## src/rtl/vga_fb_pkg.sv

```systemverilog
// ============================================================================
// Module      : vga_fb_pkg
// Description : Shared opcodes, FSM state encoding and default geometry for
//               the double-buffered VGA framebuffer.
// Revision    : 1.0 - initial release
// ============================================================================
`default_nettype none

package vga_fb_pkg;

    localparam int unsigned C_DEF_WIDTH  = 10;
    localparam int unsigned C_DEF_HEIGHT = 10;

    localparam logic [2:0] OP_NOP     = 3'd0;
    localparam logic [2:0] OP_WRITE   = 3'd1;
    localparam logic [2:0] OP_CLEAR   = 3'd2;
    localparam logic [2:0] OP_FILL    = 3'd3;
    localparam logic [2:0] OP_SCROLL  = 3'd4;
    localparam logic [2:0] OP_PRESENT = 3'd5;
    localparam logic [2:0] OP_COPY    = 3'd6;

    typedef enum logic [1:0] {
        ST_IDLE      = 2'd0,
        ST_ROWOP     = 2'd1,
        ST_WAIT_SWAP = 2'd2
    } fb_state_t;

endpackage

`default_nettype wire

```

## src/rtl/vga_fb_row_unit.sv

```systemverilog
// ============================================================================
// Module      : vga_fb_row_unit
// Description : Combinational next value of one back-buffer row for the
//               whole-buffer row operations.
// Revision    : 1.0 - initial release
// ============================================================================
`default_nettype none

module vga_fb_row_unit
    import vga_fb_pkg::*;
#(
    parameter int unsigned WIDTH = C_DEF_WIDTH
) (
    input  logic [2:0]       i_op,
    input  logic [WIDTH-1:0] i_cur_row,
    input  logic [WIDTH-1:0] i_next_row,
    input  logic [WIDTH-1:0] i_front_row,
    input  logic             i_last_row,
    output logic [WIDTH-1:0] o_new_row
);

    always_comb begin
        o_new_row = i_cur_row;
        case (i_op)
            OP_CLEAR:  o_new_row = '0;
            OP_FILL:   o_new_row = '1;
            // Bottom row has nothing below it to pull up, so it blanks.
            OP_SCROLL: o_new_row = i_last_row ? '0 : i_next_row;
            OP_COPY:   o_new_row = i_front_row;
            default:   o_new_row = i_cur_row;
        endcase
    end

endmodule

`default_nettype wire

```

## src/rtl/vga_framebuffer.sv

```systemverilog
// ============================================================================
// Module      : vga_framebuffer
// Description : Double-buffered monochrome framebuffer; CPU edits the back
//               buffer, PRESENT swaps it to the front at the next frame start.
// Revision    : 1.0 - initial release
// ============================================================================
`default_nettype none

module vga_framebuffer
    import vga_fb_pkg::*;
#(
    parameter int unsigned WIDTH  = C_DEF_WIDTH,
    parameter int unsigned HEIGHT = C_DEF_HEIGHT
) (
    input  logic                      clk,
    input  logic                      rst,
    input  logic                      cmd_valid,
    output logic                      cmd_ready,
    input  logic [2:0]                cmd_op,
    input  logic [3:0]                cmd_x,
    input  logic [3:0]                cmd_y,
    input  logic                      cmd_data,
    input  logic                      frame_start,
    output logic [WIDTH*HEIGHT-1:0]   video_memory,
    output logic                      busy,
    output logic                      swap_pending,
    output logic                      cmd_err
);

    localparam int unsigned   ROW_W      = (HEIGHT > 1) ? $clog2(HEIGHT) : 1;
    localparam logic [ROW_W-1:0] C_LAST_ROW = ROW_W'(HEIGHT - 1);

    fb_state_t        r_state;
    fb_state_t        w_state_nxt;
    logic [2:0]       r_op;
    logic [ROW_W-1:0] r_row;
    logic [ROW_W-1:0] w_row_nxt_idx;
    logic             r_err;
    logic [WIDTH-1:0] r_back  [HEIGHT];
    logic [WIDTH-1:0] r_front [HEIGHT];

    logic             w_accept;
    logic             w_last_row;
    logic             w_wr_in_range;
    logic             w_is_rowop;
    logic [WIDTH-1:0] w_new_row;

    assign cmd_ready     = !rst && (r_state == ST_IDLE);
    assign busy          = !rst && (r_state != ST_IDLE);
    assign swap_pending  = !rst && (r_state == ST_WAIT_SWAP);
    assign cmd_err       = r_err;

    assign w_accept      = cmd_valid && cmd_ready;
    assign w_last_row    = (r_row == C_LAST_ROW);
    assign w_row_nxt_idx = w_last_row ? r_row : r_row + 1'b1;
    assign w_wr_in_range = (32'(cmd_x) < WIDTH) && (32'(cmd_y) < HEIGHT);
    assign w_is_rowop    = (cmd_op == OP_CLEAR) || (cmd_op == OP_FILL) ||
                           (cmd_op == OP_SCROLL) || (cmd_op == OP_COPY);

    vga_fb_row_unit #(
        .WIDTH (WIDTH)
    ) u_row_unit (
        .i_op        (r_op),
        .i_cur_row   (r_back[r_row]),
        .i_next_row  (r_back[w_row_nxt_idx]),
        .i_front_row (r_front[r_row]),
        .i_last_row  (w_last_row),
        .o_new_row   (w_new_row)
    );

    always_comb begin
        w_state_nxt = r_state;
        case (r_state)
            ST_IDLE: begin
                if (w_accept) begin
                    if (w_is_rowop) begin
                        w_state_nxt = ST_ROWOP;
                    end else if (cmd_op == OP_PRESENT) begin
                        w_state_nxt = ST_WAIT_SWAP;
                    end
                end
            end
            ST_ROWOP: begin
                if (w_last_row) begin
                    w_state_nxt = ST_IDLE;
                end
            end
            ST_WAIT_SWAP: begin
                if (frame_start) begin
                    w_state_nxt = ST_IDLE;
                end
            end
            default: w_state_nxt = ST_IDLE;
        endcase
    end

    always_ff @(posedge clk) begin
        if (rst) begin
            r_state <= ST_IDLE;
            r_op    <= OP_NOP;
            r_row   <= '0;
            r_err   <= 1'b0;
            for (int i = 0; i < int'(HEIGHT); i++) begin
                r_back[i]  <= '0;
                r_front[i] <= '0;
            end
        end else begin
            r_state <= w_state_nxt;
            r_err   <= 1'b0;
            case (r_state)
                ST_IDLE: begin
                    if (w_accept && (cmd_op == OP_WRITE)) begin
                        if (w_wr_in_range) begin
                            r_back[cmd_y][cmd_x] <= cmd_data;
                        end else begin
                            r_err <= 1'b1;
                        end
                    end
                    if (w_accept && w_is_rowop) begin
                        r_op  <= cmd_op;
                        r_row <= '0;
                    end
                end
                ST_ROWOP: begin
                    r_back[r_row] <= w_new_row;
                    r_row         <= w_last_row ? '0 : r_row + 1'b1;
                end
                ST_WAIT_SWAP: begin
                    // Whole-frame copy in one edge so the display never tears.
                    if (frame_start) begin
                        r_front <= r_back;
                    end
                end
                default: ;
            endcase
        end
    end

    generate
        for (genvar g = 0; g < int'(HEIGHT); g++) begin : g_rows
            assign video_memory[g*WIDTH +: WIDTH] = r_front[g];
        end
    endgenerate

endmodule

`default_nettype wire

```

## config.mk

```make
export PLATFORM = ihp-sg13g2
export DESIGN_NAME = vga_framebuffer
export DESIGN_NICKNAME = d
export VERILOG_FILES = /design/src/rtl/vga_fb_pkg.sv /design/src/rtl/vga_fb_row_unit.sv /design/src/rtl/vga_framebuffer.sv
export SDC_FILE = /design/constraint.sdc
export NUM_CORES = 1
export LEC_CHECK = 0
export ABC_AREA = 0
export BUFFER_PORTS_ARGS = -buffer_cell sg13g2_buf_2
export CAP_MARGIN = 40
export CORE_MARGIN = 25
export CORE_UTILIZATION = 45
export CTS_BUF_LIST = sg13g2_buf_8
export CTS_CLUSTER_SIZE = 7
export DETAILED_ROUTE_END_ITERATION = 12
export GPL_TIMING_DRIVEN = 0
export SYNTH_ARGS = -nofsm -noshare
export SYNTH_HDL_FRONTEND = slang
export SYNTH_SLANG_ARGS = --single-unit
```

## constraint.sdc

```tcl
create_clock -name clk -period 1.83 [get_ports clk]
set_clock_uncertainty 0.2 [all_clocks]
set_input_delay 0.183 -clock clk [delete_from_list [all_inputs] [get_ports clk]]
set_output_delay 0.183 -clock clk [all_outputs]
set_load 0.02 [all_outputs]
```

After elaboration in Yosys (flattened, before gate mapping)
Cells that the tools add are included.
{"block": "op_classes", "n_addsub": 1, "order_cmp": 9, "eq_ne": 20, "n_mux": 33, "n_bitwise": 5, "reduce_logical": 23}
{"operator": "$bwmux W100", "n": 2}
{"operator": "$mux W100", "n": 2}
{"operator": "$pmux W100 S2", "n": 1}
{"operator": "$bmux W10 S4", "n": 3}
{"operator": "$mux W10", "n": 9}
{"operator": "$demux W10 S4", "n": 2}
{"operator": "$pmux W10 S4", "n": 1}
{"operator": "$eq A3 B3 Y1 const B", "n": 5}
{"operator": "$ge A5 B5 Y1 const B", "n": 3}
{"operator": "$not A4 Y5", "n": 3}
{"operator": "$eq A3 B2 Y1 const B", "n": 4}
{"operator": "$mux W4", "n": 3}
{"operator": "$logic_and A1 B1 Y1", "n": 10}
{"operator": "$lt A5 B1 Y1 const B", "n": 2}
{"operator": "$mux W2", "n": 5}
{"operator": "$lt A4 B4 Y1 const B", "n": 2}
{"operator": "$pmux W4 S2", "n": 1}
{"operator": "$ne A2 B1 Y1 const B", "n": 3}
{"operator": "$ne A2 B2 Y1 const B", "n": 3}
{"operator": "$pmux W2 S3", "n": 1}
{"operator": "$reduce_and A2 Y1", "n": 3}
{"operator": "$lt A4 B5 Y1 const B", "n": 1}
{"operator": "$add A4 B1 Y4 const B", "n": 1}
{"operator": "$demux W1 S4", "n": 1}
{"operator": "other kinds (15)", "n": 20}
{"block": "word_totals", "reg_bits": 210, "inputBits": 16, "output_inout_bits": 104, "elab_cells": 115}

Longest topological paths before layout
Gate-level depths: netlist of the first run.
{"block": "depth", "ltp_word": 10, "mapped_depth": 11, "mapped_depth_nobuf": 6}

Cells and area by module
From an unflattened synthesis of the first run, not the netlist that was laid out.
{"block": "unflattened", "hier_cells": 1915, "hier_area_um2": 27088.0}
{"mod": "vga_framebuffer", "n_inst": 1, "cells_each": 1855, "area_per_inst_um2": 26443.9, "seq_area_each_um2": 10287.6}
{"mod": "vga_fb_row_unit", "n_inst": 1, "cells_each": 60, "area_per_inst_um2": 644.1, "seq_area_each_um2": 0.0}

Worst setup path after synthesis of the first run
Ideal clock, no wire load.
{"block": "synth_path", "kind": "register to register", "start": "register r_state[1]", "end": "register r_back[58] (netlist name)", "setup_time_ps": 139, "arrival_ps": 1332, "required_ps": 1491, "path_slack_ps": 159, "stages_incl_launch_ff": 11, "n_path_buf": 4, "synth_period_minus_slack_ps": 1671, "cell_sequence": "dfrbpq_1 -> buf_8 -> nor3_2 -> nand4_1 -> buf_4 -> o21ai_1 -> buf_8 -> buf_16 -> a21oi_1 -> or2_1 -> a221oi_1"}
{"block": "synth_between", "elab_chain_cells": 6, "word_cells_on_any_way": 10, "cone_classes": "eq/ne (3); mux (1); reduce/logical (6)"}
{"item": "start, declared", "line": "vga_framebuffer.sv:33", "source": "fb_state_t r_state;"}
{"item": "start signal, assigned", "line": "vga_framebuffer.sv:108", "source": "r_state <= w_state_nxt;"}
{"item": "$logic_not A2 Y1", "line": "vga_framebuffer.sv:48", "source": "assign cmd_ready = !rst && (r_state == ST_IDLE);"}
{"item": "$logic_and A1 B1 Y1", "line": "vga_framebuffer.sv:48"}
{"item": "named net cmd_ready", "line": "vga_framebuffer.sv:18", "source": "output logic cmd_ready,"}
{"item": "$logic_and A1 B1 Y1", "line": "vga_framebuffer.sv:53", "source": "assign w_accept = cmd_valid && cmd_ready;"}
{"item": "$logic_and A1 B1 Y1", "line": "vga_framebuffer.sv:112", "source": "if (w_accept && (cmd_op == OP_WRITE)) begin"}
{"item": "$ne A2 B1 Y1 (no line)"}
{"item": "$reduce_and A3 Y1 (no line)"}
{"item": "end signal, assigned by index", "line": "vga_framebuffer.sv:114", "source": "r_back[cmd_y][cmd_x] <= cmd_data;"}
{"item": "end signal, assigned by index", "line": "vga_framebuffer.sv:125", "source": "r_back[r_row] <= w_new_row;"}
{"item": "end, declared", "line": "vga_framebuffer.sv:39", "source": "logic [WIDTH-1:0] r_back [HEIGHT];"}
The timed path passes the listed nets, and every way through them passes these cells.
A chain may end at the register's enable or synchronous reset.

Worst setup path after layout of the first run
{"block": "layout_path", "start": "register r_row[2]", "end": "register r_back[87] (netlist name)"}
{"block": "layout_between", "elab_chain_cells": 10, "word_cells_on_any_way": 23, "cone_classes": "add/sub (1); order compare (2); eq/ne (1); mux (16); bitwise (2); reduce/logical (1)"}
{"item": "start, declared", "line": "vga_framebuffer.sv:36", "source": "logic [ROW_W-1:0] r_row;"}
{"item": "start signal, assigned", "line": "vga_framebuffer.sv:126", "source": "r_row <= w_last_row ? '0 : r_row + 1'b1;"}
{"item": "$add A4 B1 Y4 or $eq A4 B4 Y1 (tied branches)", "line": "vga_framebuffer.sv:55, vga_framebuffer.sv:54"}
{"item": "$mux W4", "line": "vga_framebuffer.sv:55", "source": "assign w_row_nxt_idx = w_last_row ? r_row : r_row + 1'b1;"}
{"item": "$not A4 Y5 (not written as such)", "line": "vga_framebuffer.sv:65", "source": ".i_next_row (r_back[w_row_nxt_idx]),"}
{"item": "$bmux W10 S4", "line": "vga_framebuffer.sv:65"}
{"item": "$mux W10 (not written as such) (2 in series)", "line": "vga_framebuffer.sv:65"}
{"item": "$mux W10", "line": "vga_fb_row_unit.sv:28", "source": "OP_SCROLL: o_new_row = i_last_row ? '0 : i_next_row;"}
{"item": "$pmux W10 S4", "line": "vga_fb_row_unit.sv:24", "source": "case (i_op)"}
{"item": "$bwmux W100 *", "line": "vga_framebuffer.sv:125"}
{"item": "$pmux W100 S2 *", "line": "vga_framebuffer.sv:110", "source": "case (r_state)"}
Mark *: on every way between the ends. The rest lies on a longest branch, timed or not. The select of a mux whose other input is x is not followed.

==> PnR_summary.wiki, run 1 <==
{| class="wikitable"
! Metric !! Value
|-
| Result of the run || finished with violations
|-
| Violations in the final reports || setup timing
|-
| Pwr Density || 287.4 nW/µm²
|-
| Metal3 layer wire length in the routed design || 44500 µm
|-
| Max-fanout violation count || 0
|-
| Hold violation count in the final report || 0
|-
| Final global-route overflow total || 0
|-
| Number of nets in the finished design || 2403
|-
| Largest vdd supply drop || 5405 µV
|-
| Drt initial violations || 1782
|-
| Worst-case hold slack || 0.03309 ns
|-
| Max-slew violation count || 0
|-
| Simple logic cell fraction of the synthesized area || 0.2073
|-
| Area of all placed cells without fillers || 35040 µm²
|-
| Avg Synthesized Cell Area || 14.98 µm²
|-
| Core area || 57380 µm²
|-
| Proportion of layout cells with a drive suffix above 1 || 0.2262
|-
| Most instantiated flip-flop cell in the synthesis netlist || dfrbpq_1
|-
| Number of register bits inferred by synthesis || 210
|-
| Port buffer count || 108
|-
| Max-cap check violation count || 0
|-
| Diodes inserted || 0
|-
| Antenna Violating Nets Remaining || 0
|-
| Maximum fanout encountered on the critical timing path || 8
|-
| Total power after layout || 10.07 mW
|-
| Fmax || 476.8 MHz
|-
| Vias in the first global route || 15700
|-
| Average wire per standard cell || 41.58 µm
|-
| CTS tree || built
|-
| Area delta synth->final || 33.11%
|-
| Total DRC errors in the routed layout || 0
|-
| Unrepaired setup endpoints after global routing || yes
|-
| First-pass GRT wire length || 136500 µm
|-
| Number of buffers created by CTS || 39
|-
| Metal2 WL || 39440 µm
|-
| Portion of netlist area occupied by mux cells || 0.06169
|-
| Cell area after placement || 30170 µm²
|-
| Initial antenna violation count || 0
|-
| Number of different library cells in the post-synthesis netlist || 36
|-
| Buffer levels on the longest clock path || 3
|-
| Die width || 291.9 µm
|-
| Sum of net half-perimeters after detailed placement || 77400 µm
|-
| Worst hold-check path type || input port to flop
|-
| I/O pins || 120
|-
| Post-layout utilization of the core || 0.6107
|-
| Min Tclk post-route || 2.097 ns
|-
| Cells after Synth || 1757
|-
| Portion of the post-synthesis area used by sequential elements || 0.3908
|-
| Compound-gate portion of the synthesized area || 0.2309
|-
| Final WS setup || -0.2672 ns
|-
| Post-route clock period utilization || 1.146
|-
| Main combinational cell family by area after synthesis || compound AO/OA/AOI/OAI gates
|-
| Global placement routability congestion || 0.6503
|-
| Average vias per placed instance || 7.057
|-
| Rel. slew slack || 0.8449
|-
| Critical path start-end classification || flop to flop
|-
| Total setup violations reported at the end of the flow || 96
|-
| Synthesized area || 26330 µm²
|-
| Leakage power figure || 1666 nW
|-
| Slew at the pin closest to its max-slew limit || 0.3889 ns
|-
| Number of synthesis warnings || 1
|-
| Clock Tree Root || buf_8
|-
| Sinks on Clock Net || 210
|-
| Tap Count || 0
|-
| Die area || 85190 µm²
|-
| Xor and xnor fraction of the mapped netlist area || 0.0005514
|-
| First-pass iteration count of the detailed router || 7
|-
| Number of placement rows || 63
|-
| Startpoint types || flop
|-
| Die Y-Extent || 291.9 µm
|-
| Final Routed Wirelength || 99260 µm
|-
| Capturing element type of the critical path || flop
|-
| Initial Util || 0.4588
|-
| DR vias || 16850
|-
| Routed length on Metal4 || 14270 µm
|-
| Data required time at the worst endpoint || 1.75 ns
|-
| CTS H-tree depth || 3
|-
| Pin count of the biggest net entering global routing || 9
|-
| Clock latency at the later pin of the worst-skew pair || 0.30 ns
|-
| Total routing usage reported by global routing || 0.1482
|-
| Endpoint arrival time on the critical path || 2.02 ns
|-
| Clk slew on worst S/H paths || 0.03 ns
|}
stage by stage:
step,cells,setup TNS [ns],setup slack [ns]
after floorplan,1966,0,0.1590
after global placement,2074,-20.10,-0.3643
after detailed placement,2257,-126.96,-1.218
after CTS,2376,-11.88,-0.1894
after global routing,2387,-21.80,-0.3111
final,2387,-16.98,-0.2672
synthesized netlist by cell type, types with 24 or more instances:
cell type	count	share of area
nand2_1	258	0.071
or2_1	101	0.035
nor2b_1	27	0.0093
a21oi_1	185	0.064
a221oi_1	130	0.072
buf_2	57	0.020
nand2b_1	33	0.011
buf_4	38	0.021
nor4_1	24	0.0099
o21ai_1	138	0.048
inv_1	33	0.0068
nor2_1	45	0.012
buf_1	131	0.036
mux2_1	79	0.054
dfrbpq_1	210	0.39
a22oi_1	32	0.013
nand3_1	48	0.017
a21oi_2	55	0.030
cells by family after synthesis:
kind of cell | after synthesis
and+or+nand+nor | 632
AOI/OAI and AO/OA | 549
buffers and inverters | 280
DFF | 210
muxes | 84
xor gates and xnor gates | 1
other | 1
report_power, final:
group	internal, mW	switching [mW]
clock	1.65	1.31
combinational	0.380	0.491
sequential	6.22	0.0117
cells in the final DEF, fill, tap and decap left out, types with 5 or more instances in the layout:
master and instances:
buf_4 41, a22oi_1 32, nor2_2 17, and4_1 9
and2_1 16, buf_8 123, nor4_2 16, dlygate4sd3_1 10
nor2b_1 23, a21oi_2 69, nand3_1 48, nor4_1 8
inv_1 31, buf_2 197, or2_1 101, a21oi_1 171
nand2_2 5, o21ai_1 138, nand3b_1 9, mux4_1 5
or3_1 9, tiehi 210, a21o_1 9, nor3_1 12
nand2b_1 31, buf_1 245, nand2_1 254, nand4_1 10
dfrbpq_1 206, buf_16 50, and3_1 11, a221oi_1 130
mux2_1 77, nor2_1 38
flip-flops by register name (all words and copies together), names as in the netlist:
name and cells:
cmd_err 1, r_back 100, r_op 3, r_row 4, r_state 2, video_memory 100
worst paths after layout:
check             slack (ns)                             to                           from  depth (start not counted)
setup / recovery       -0.27        r_back[87]$_SDFFE_PP0P_          r_row[2]$_SDFFE_PP0P_                         13
hold / removal          0.03         r_back[3]$_SDFFE_PP0P_                       cmd_data                          5
setup reg to reg       -0.27        r_back[87]$_SDFFE_PP0P_          r_row[2]$_SDFFE_PP0P_                         13
hold reg to reg         0.11  video_memory[36]$_SDFFE_PP0P_  video_memory[36]$_SDFFE_PP0P_                          2
layout make-up:
cell class,instances,area (µm²)
Sequential cell,210,10290
Buffer,234,3219
Clock buffer,41,967.1
Timing Repair Buffer,391,5307
Multi-Input combinational cell,1266,13510
Tie cell,210,1524
Fill cell,2993,22340
Inverter,35,219.5
critical path: stages (launching register included):
cell      delay [ns]
dfrbpq_2        0.20
buf_16          0.08
nand2b_1        0.11
buf_8           0.10
buf_16          0.07
nor2_2          0.07
buf_8           0.10
buf_16          0.07
buf_16          0.06
a22oi_1         0.08
a221oi_1        0.30
nor4_2          0.14
buf_8           0.13
a221oi_1        0.20
metal layers:
layer / vias to the layer above / share of wire / global-route usage
Metal1: 7476 / - / -
Metal2: 7769 / 0.40 / 0.3311
Metal3: 1482 / 0.45 / 0.2413
Metal4: 119 / 0.14 / 0.03131
Metal5: - / 0.011 / 0.001010
repair_timing:
action,in CTS,in global routing
gates resized for setup,389,63
setup buffers,73,30
setup endpoints to repair,190,173
hold buffers,10,0
endpoints found under the hold margin,6,0
pin swaps,82,63
No activity file was read; power rests on OpenSTA's default activity.
==> run 2, diff against run 1 <==
CORE_UTILIZATION = 29   (was 45)
==> run 2 against run 1 <==
Compared with the run above:
- the flow still finishes with violations (setup timing)
- core utilization down 22 points
- global-route usage down 4.5 points
- routed wire length up 2.9%
- flip-flop and latch count unchanged
- largest cell class unchanged
- largest power group unchanged
==> PnR_summary.wiki, run 2 (same netlist as run 1, synthesis figures left out) <==
{| class="wikitable"
! Metric !! Value
|-
| Average vias per placed instance || 7.133 (was 7.057)
|-
| CTS tree || built (unchanged)
|-
| Worst hold-check path type || input port to flop (unchanged)
|-
| Most common cell after layout, fill and taps aside || nand2_1 (unchanged)
|-
| Final global-route overflow total || 0 (unchanged)
|-
| Largest vdd supply drop || 7139 µV (was 5405 µV)
|-
| Tap Count || 0 (unchanged)
|-
| Capturing element type of the critical path || flop (unchanged)
|-
| Sinks on Clock Net || 210 (unchanged)
|-
| Pwr Density || 289.4 nW/µm² (was 287.4 nW/µm²)
|-
| Data required time at the worst endpoint || 1.77 ns (was 1.75 ns)
|-
| Diodes inserted || 0 (unchanged)
|-
| Slew at the pin closest to its max-slew limit || 0.4135 ns (was 0.3889 ns)
|-
| Number of cells on the worst reg-to-reg path || 13 (unchanged)
|-
| Sum of net half-perimeters after detailed placement || 79940 µm (was 77400 µm)
|-
| Port buffer count || 108 (unchanged)
|-
| I/O pins || 120 (unchanged)
|-
| Leakage power figure || 3696 nW (was 1666 nW)
|-
| Rel. slew slack || 0.8351 (was 0.8449)
|-
| Proportion of layout cells with a drive suffix above 1 || 0.2226 (was 0.2262)
|-
| Violations in the final reports || setup timing (unchanged)
|-
| First-pass iteration count of the detailed router || 5 (was 7)
|-
| Post-route clock period utilization || 1.126 (was 1.146)
|-
| Buffer levels on the longest clock path || 3 (unchanged)
|-
| Total setup violations reported at the end of the flow || 96 (unchanged)
|-
| Clock Tree Root || buf_8 (unchanged)
|-
| Max incr delay on CP || 0.38 ns (was 0.30 ns)
|-
| Hold violation count in the final report || 0 (unchanged)
|-
| Worst Path Buf+Inv || 9 (was 7)
|-
| Min Tclk post-route || 2.061 ns (was 2.097 ns)
|-
| Critical path start-end classification || flop to flop (unchanged)
|-
| Initial antenna violation count || 0 (unchanged)
|-
| CTS H-tree depth || 3 (unchanged)
|-
| Clk slew on worst S/H paths || 0.04 ns (was 0.03 ns)
|-
| Endpoint arrival time on the critical path || 2.00 ns (was 2.02 ns)
|-
| Fmax || 485.2 MHz (was 476.8 MHz)
|-
| Pin count of the biggest net entering global routing || 9 (unchanged)
|-
| Pre-CTS WS || -1.236 ns (was -1.218 ns)
|-
| Area delta synth->final || 32.16% (was 33.11%)
|-
| Result of the run || finished with violations (unchanged)
|-
| Number of placement rows || 79 (was 63)
|-
| Worst reg2reg setup slack || -0.23 ns (was -0.27 ns)
|-
| Drt initial violations || 2074 (was 1782)
|-
| Vias in the first global route || 15850 (was 15700)
|-
| DR vias || 16890 (was 16850)
|-
| Cell-by-cell listing of the critical path || buf_16 -> buf_16 -> buf_16 -> buf_16 -> buf_16 -> buf_16 -> buf_16 -> o21ai_1 -> a221oi_1 -> nor4_2 -> buf_2 -> buf_8 -> a221oi_1 (was buf_16 -> nand2b_1 -> buf_8 -> buf_16 -> nor2_2 -> buf_8 -> buf_16 -> buf_16 -> a22oi_1 -> a221oi_1 -> nor4_2 -> buf_8 -> a221oi_1)
|-
| Crit path max-delay cell type || a221oi_1 (unchanged)
|-
| Core area || 89730 µm² (was 57380 µm²)
|-
| Max-slew violation count || 0 (unchanged)
|-
| Antenna Violating Nets Remaining || 0 (unchanged)
|-
| Final Routed Wirelength || 102200 µm (was 99260 µm)
|-
| Global placement routability congestion || 0.6082 (was 0.6503)
|-
| Max-fanout violation count || 0 (unchanged)
|-
| Min-delay src || rst (was cmd_data)
|-
| Family with the most delay on the worst path || buffers and inverters (unchanged)
|-
| Die width || 351.3 µm (was 291.9 µm)
|-
| Endpoint of the worst hold path || r_back[2]$_SDFFE_PP0P_ (was r_back[3]$_SDFFE_PP0P_)
|-
| Filler cell count || 5547 (was 2993)
|-
| Non-filler instance count after layout || 2368 (was 2387)
|-
| Maximum fanout encountered on the critical timing path || 8 (unchanged)
|-
| Total routing usage reported by global routing || 0.1036 (was 0.1482)
|-
| Worst r2r src || r_row[0]$_SDFFE_PP0P_ (was r_row[2]$_SDFFE_PP0P_)
|-
| Number of nets in the finished design || 2384 (was 2403)
|-
| Commonest cells after routing, fill and taps aside || nand2_1 (255), buf_1 (240), tiehi (210) (was nand2_1 (254), buf_1 (245), tiehi (210))
|-
| Total DRC errors in the routed layout || 0 (unchanged)
|-
| Critical R2R Capture || r_back[45]$_SDFFE_PP0P_ (was r_back[87]$_SDFFE_PP0P_)
|-
| Die Y-Extent || 351.3 µm (was 291.9 µm)
|-
| Die area || 123400 µm² (was 85190 µm²)
|-
| Unrepaired setup endpoints after global routing || yes (unchanged)
|-
| First-pass GRT wire length || 138900 µm (was 136500 µm)
|-
| Final TNS setup || -12.45 ns (was -16.98 ns)
|-
| Cell occurring most often along the worst timing path || buf_16 (unchanged)
|-
| Worst hold path stage count || 4 (was 5)
|-
| Startpoint types || flop (unchanged)
|-
| Max-cap check violation count || 0 (unchanged)
|-
| Clock latency at the later pin of the worst-skew pair || 0.31 ns (was 0.30 ns)
|-
| Final WS setup || -0.2311 ns (was -0.2672 ns)
|-
| Initial Util || 0.2934 (was 0.4588)
|-
| Cell Count Post-Placement || 2256 (was 2257)
|-
| Number of buffers created by CTS || 39 (unchanged)
|-
| Average wire per standard cell || 43.14 µm (was 41.58 µm)
|}
run 2: worst max-delay path by stage:
stage,startpoint,endpoint,cells past startpoint
6_report,r_row[0]$_SDFFE_PP0P_,r_back[45]$_SDFFE_PP0P_,13
5_1_grt,r_row[2]$_SDFFE_PP0P_,r_back[83]$_SDFFE_PP0P_,13
4_1_cts,r_row[1]$_SDFFE_PP0P_,r_back[45]$_SDFFE_PP0P_,12
3_5_place_dp,r_row[0]$_SDFFE_PP0P_,r_back[45]$_SDFFE_PP0P_,14
3_3_place_gp,r_row[1]$_SDFFE_PP0P_,r_back[85]$_SDFFE_PP0P_,10
2_1_floorplan,r_state[1]$_SDFFE_PP0P_,r_back[58]$_SDFFE_PP0P_,10
run 2: worst min-delay path, delay by kind of cell:
family	cells	cell delay, ns
compound gates	1	0.03
buf+inv	2	0.20
simple gates	1	0.12
run 2: final cells by class:
class / instances / area [µm²] / share of cell area
Multi-Input combinational cell: 1266 / 13510 / 0.3884
Sequential cell: 210 / 10300 / 0.2960
Timing Repair Buffer: 377 / 5104 / 0.1467
Buffer: 229 / 3168 / 0.09106
Tie cell: 210 / 1524 / 0.04381
Clock buffer: 41 / 967.1 / 0.02780
Inverter: 35 / 219.5 / 0.006310
run 2: stage by stage:
stage	instance area (µm²)	hold WS, ns	power (mW)	utilization
final	34790	0.07202	10.07	0.3877
after CTS	33940	0.01667	9.951	0.3782
after detailed placement	30140	0.1095	6.914	0.3359
after global placement	28820	0.1023	6.846	0.3212
after floorplan	27840	0.08344	6.685	-
after global routing	34790	0.04395	10.26	0.3877
run 2: timing repair:
| action | CTS | global route |
|---|---|---|
| endpoints found under the setup margin | 186 | 164 |
| hold buffers | 8 | 0 |
| pin swaps | 61 | 65 |
| resized for setup | 361 | 80 |
| setup buffers | 43 | 43 |
| cloned | 0 | 0 |
| endpoints found under the hold margin | 9 | 0 |
run 2: metal layers:
layer	GRT usage	vias up	wire, µm
Metal4	0.02939	225	16030
Metal5	0.003110	-	2190
Metal2	0.2207	7677	38770
Metal1	-	7422	-
Metal3	0.1688	1567	45180
run 2: where the power goes:
group          internal [mW]  total, mW  switching, mW
Sequential              6.22       6.24         0.0124
Clock                   1.65       2.98           1.33
Combinational          0.365      0.849          0.484
==> run 3, diff against run 2 <==
CORE_MARGIN = 20   (was 25)
MAX_ROUTING_LAYER = Metal4   (was not set)
==> run 3 against run 2 <==
Compared with the run above:
- the flow still finishes with violations (setup timing)
- routed wire length decreased by 0.47%
- largest power group unchanged
- via count increased by 1.7%
- largest cell class unchanged
- die area decreased by 5.6%
- setup slack got worse by 0.018 ns
- power increased by 0.35%
- final area increased by 1.1%
- final cell count increased by 1.4%
- critical endpoint unchanged
- sequential power about the same
- clock power about the same
- core utilization increased by 0.87 points
==> PnR_summary.wiki, run 3 (same netlist as run 1, synthesis figures left out) <==
{| class="wikitable"
! Metric !! Value
|-
| Area delta synth->final || 33.62% (was 32.16%)
|-
| CTS tree || built (unchanged)
|-
| Worst Path Buf+Inv || 5 (was 9)
|-
| Sum of net half-perimeters after detailed placement || 79490 µm (was 79940 µm)
|-
| Total setup violations reported at the end of the flow || 97 (was 96)
|-
| Average wire per standard cell || 42.37 µm (was 43.14 µm)
|-
| Cell-by-cell listing of the critical path || buf_8 -> nor2b_2 -> buf_2 -> buf_8 -> buf_16 -> a221oi_1 -> or4_1 -> o21ai_1 -> nor4_2 -> buf_8 -> a221oi_1 (was buf_16 -> buf_16 -> buf_16 -> buf_16 -> buf_16 -> buf_16 -> buf_16 -> o21ai_1 -> a221oi_1 -> nor4_2 -> buf_2 -> buf_8 -> a221oi_1)
|-
| Max-slew violation count || 0 (unchanged)
|-
| Final Routed Wirelength || 101700 µm (was 102200 µm)
|-
| Endpoint arrival time on the critical path || 2.02 ns (was 2.00 ns)
|-
| Average vias per placed instance || 7.155 (was 7.133)
|-
| CTS H-tree depth || 3 (unchanged)
|-
| Buffer levels on the longest clock path || 3 (unchanged)
|-
| Leakage power figure || 3610 nW (was 3696 nW)
|-
| Number of nets in the finished design || 2414 (was 2384)
|-
| Sinks on Clock Net || 210 (unchanged)
|-
| Design internal power || 8.278 mW (was 8.239 mW)
|-
| Largest vdd supply drop || 9908 µV (was 7139 µV)
|-
| DR vias || 17170 (was 16890)
|-
| Worst hold-check path type || input port to flop (unchanged)
|-
| Critical path start-end classification || flop to flop (unchanged)
|-
| Maximum fanout encountered on the critical timing path || 8 (unchanged)
|-
| Max-cap check violation count || 0 (unchanged)
|-
| Cell Count Post-Placement || 2257 (was 2256)
|-
| Metal2 WL || 41090 µm (was 38770 µm)
|-
| I/O pins || 120 (unchanged)
|-
| Final WS setup || -0.2489 ns (was -0.2311 ns)
|-
| Capturing element type of the critical path || flop (unchanged)
|-
| Worst reg2reg setup slack || -0.25 ns (was -0.23 ns)
|-
| Proportion of layout cells with a drive suffix above 1 || 0.2321 (was 0.2226)
|-
| Initial antenna violation count || 0 (unchanged)
|-
| Fmax || 481.0 MHz (was 485.2 MHz)
|-
| Rel. slew slack || 0.8381 (was 0.8351)
|-
| Commonest cells after routing, fill and taps aside || nand2_1 (254), buf_1 (249), tiehi (210) (was nand2_1 (255), buf_1 (240), tiehi (210))
|-
| First-pass GRT wire length || 140900 µm (was 138900 µm)
|-
| Max-fanout violation count || 0 (unchanged)
|-
| Number of placement rows || 78 (was 79)
|-
| Final global-route overflow total || 0 (unchanged)
|-
| Initial Util || 0.2967 (was 0.2934)
|-
| Pwr Density || 287.2 nW/µm² (was 289.4 nW/µm²)
|-
| Final TNS setup || -14.87 ns (was -12.45 ns)
|-
| Die Y-Extent || 341.3 µm (was 351.3 µm)
|-
| Number of buffers created by CTS || 40 (was 39)
|-
| Clock latency at the later pin of the worst-skew pair || 0.30 ns (was 0.31 ns)
|-
| Cell occurring most often along the worst timing path || buf_8 (was buf_16)
|-
| Sw Ratio || 0.1802 (was 0.1812)
|-
| Clock Tree Root || buf_8 (unchanged)
|-
| Max incr delay on CP || 0.25 ns (was 0.38 ns)
|-
| Violations in the final reports || setup timing (unchanged)
|-
| Clock share of power || 0.294 (was 0.296)
|-
| Total net switching power || 1.821 mW (was 1.824 mW)
|-
| Most common cell after layout, fill and taps aside || nand2_1 (unchanged)
|-
| Diodes inserted || 0 (unchanged)
|-
| Post-route clock period utilization || 1.136 (was 1.126)
|-
| Clk slew on worst S/H paths || 0.03 ns (was 0.04 ns)
|-
| Total DRC errors in the routed layout || 0 (unchanged)
|-
| Total routing usage reported by global routing || 0.1507 (was 0.1036)
|-
| Metal3 layer wire length in the routed design || 45800 µm (was 45180 µm)
|-
| Core area || 88740 µm² (was 89730 µm²)
|-
| Uppermost layer routed || Metal4 (was Metal5)
|-
| Routed length on Metal4 || 14790 µm (was 16030 µm)
|-
| Die width || 341.3 µm (was 351.3 µm)
|-
| Result of the run || finished with violations (unchanged)
|-
| Non-filler instance count after layout || 2400 (was 2368)
|-
| Hold violation count in the final report || 0 (unchanged)
|-
| Slew at the pin closest to its max-slew limit || 0.4059 ns (was 0.4135 ns)
|-
| Antenna Violating Nets Remaining || 0 (unchanged)
|-
| Tap Count || 0 (unchanged)
|-
| Pin count of the biggest net entering global routing || 9 (unchanged)
|-
| Vias in the first global route || 16060 (was 15850)
|-
| Combinational Power Share || 0.088 (was 0.084)
|-
| Global placement routability congestion || 0.8110 (was 0.6082)
|-
| First-pass iteration count of the detailed router || 5 (unchanged)
|-
| Family with the most delay on the worst path || simple AND/OR/NAND/NOR gates (was buffers and inverters)
|-
| Startpoint types || flop (unchanged)
|-
| Drt initial violations || 2168 (was 2074)
|-
| Data required time at the worst endpoint || 1.77 ns (about the same)
|-
| Crit path max-delay cell type || nor4_2 (was a221oi_1)
|-
| Port buffer count || 108 (unchanged)
|-
| Unrepaired setup endpoints after global routing || yes (unchanged)
|-
| Die area || 116500 µm² (was 123400 µm²)
|-
| Portion of total power attributed to sequential cells || 0.618 (was 0.619)
|-
| Min Tclk post-route || 2.079 ns (was 2.061 ns)
|}
run 3: cell count changes in the layout (fill, tap and decap cells not counted), moves of 4 or more:
cell / delta
a21oi_1: -9
a21oi_2: +9
buf_1: +9
buf_16: -4
buf_4: +8
buf_8: +14
run 3: what timing repair did:
item,CTS,global route
hold buffers,7,0
pin swaps,82,58
endpoints found under the hold margin,6,0
setup endpoints to repair,201,169
cloned,0,0
setup buffers,75,39
gates resized for setup,395,81
run 3: layout make-up:
cell class / instances / area (µm²)
fill: 5469 / 53560
clock inverter: 3 / 21.77
clock buffer: 41 / 967.1
inverter: 35 / 215.9
multi-input combinational: 1266 / 13540
buffer: 234 / 3048
sequential: 210 / 10290
timing repair buffer: 401 / 5565
tie: 210 / 1524
run 3: worst min-delay path: stages:
cell and delay, ns:
buf_2 0.06, nand2_1 0.04, nor3_1 0.04, o21ai_1 0.09
o21ai_1 0.05
run 3: metal layers:
metal,global-route usage,vias up
Metal5,-,-
Metal3,0.1772,1740
Metal1,-,7502
Metal2,0.2462,7929
Metal4,0.02173,0
run 3: path summary, 6_finish.rpt:
check | endpoint | cells past startpoint | from
setup / recovery | r_back[45]$_SDFFE_PP0P_ | 11 | r_row[1]$_SDFFE_PP0P_
hold / removal | r_back[3]$_SDFFE_PP0P_ | 5 | cmd_data
setup reg to reg | r_back[45]$_SDFFE_PP0P_ | 11 | r_row[1]$_SDFFE_PP0P_
hold reg to reg | video_memory[10]$_SDFFE_PP0P_ | 2 | video_memory[10]$_SDFFE_PP0P_
run 3: power groups by stage:
stage | registers (mW) | clock network (mW) | logic [mW]
2_1_floorplan | 6.29 | 0 | 0.395
3_3_place_gp | 6.30 | 0 | 0.551
3_5_place_dp | 6.30 | 0 | 0.617
4_1_cts | 6.24 | 2.94 | 0.812
5_1_grt | 6.23 | 3.11 | 0.927
6_report | 6.24 | 2.97 | 0.891
run 3: through the flow:
step                  util  total power [mW]  setup WS (ns)  area (µm²)  hold WS [ns]
floorplan                -             6.685         0.1590       27840       0.08344
global placement    0.3248             6.848        -0.3609       28820        0.1042
detailed placement  0.3400             6.914         -1.205       30170        0.1064
CTS                 0.3884             9.993        -0.1571       34470     0.0006661
global route        0.3964             10.27        -0.3371       35180      0.004355
finish              0.3964             10.10        -0.2489       35180       0.02385
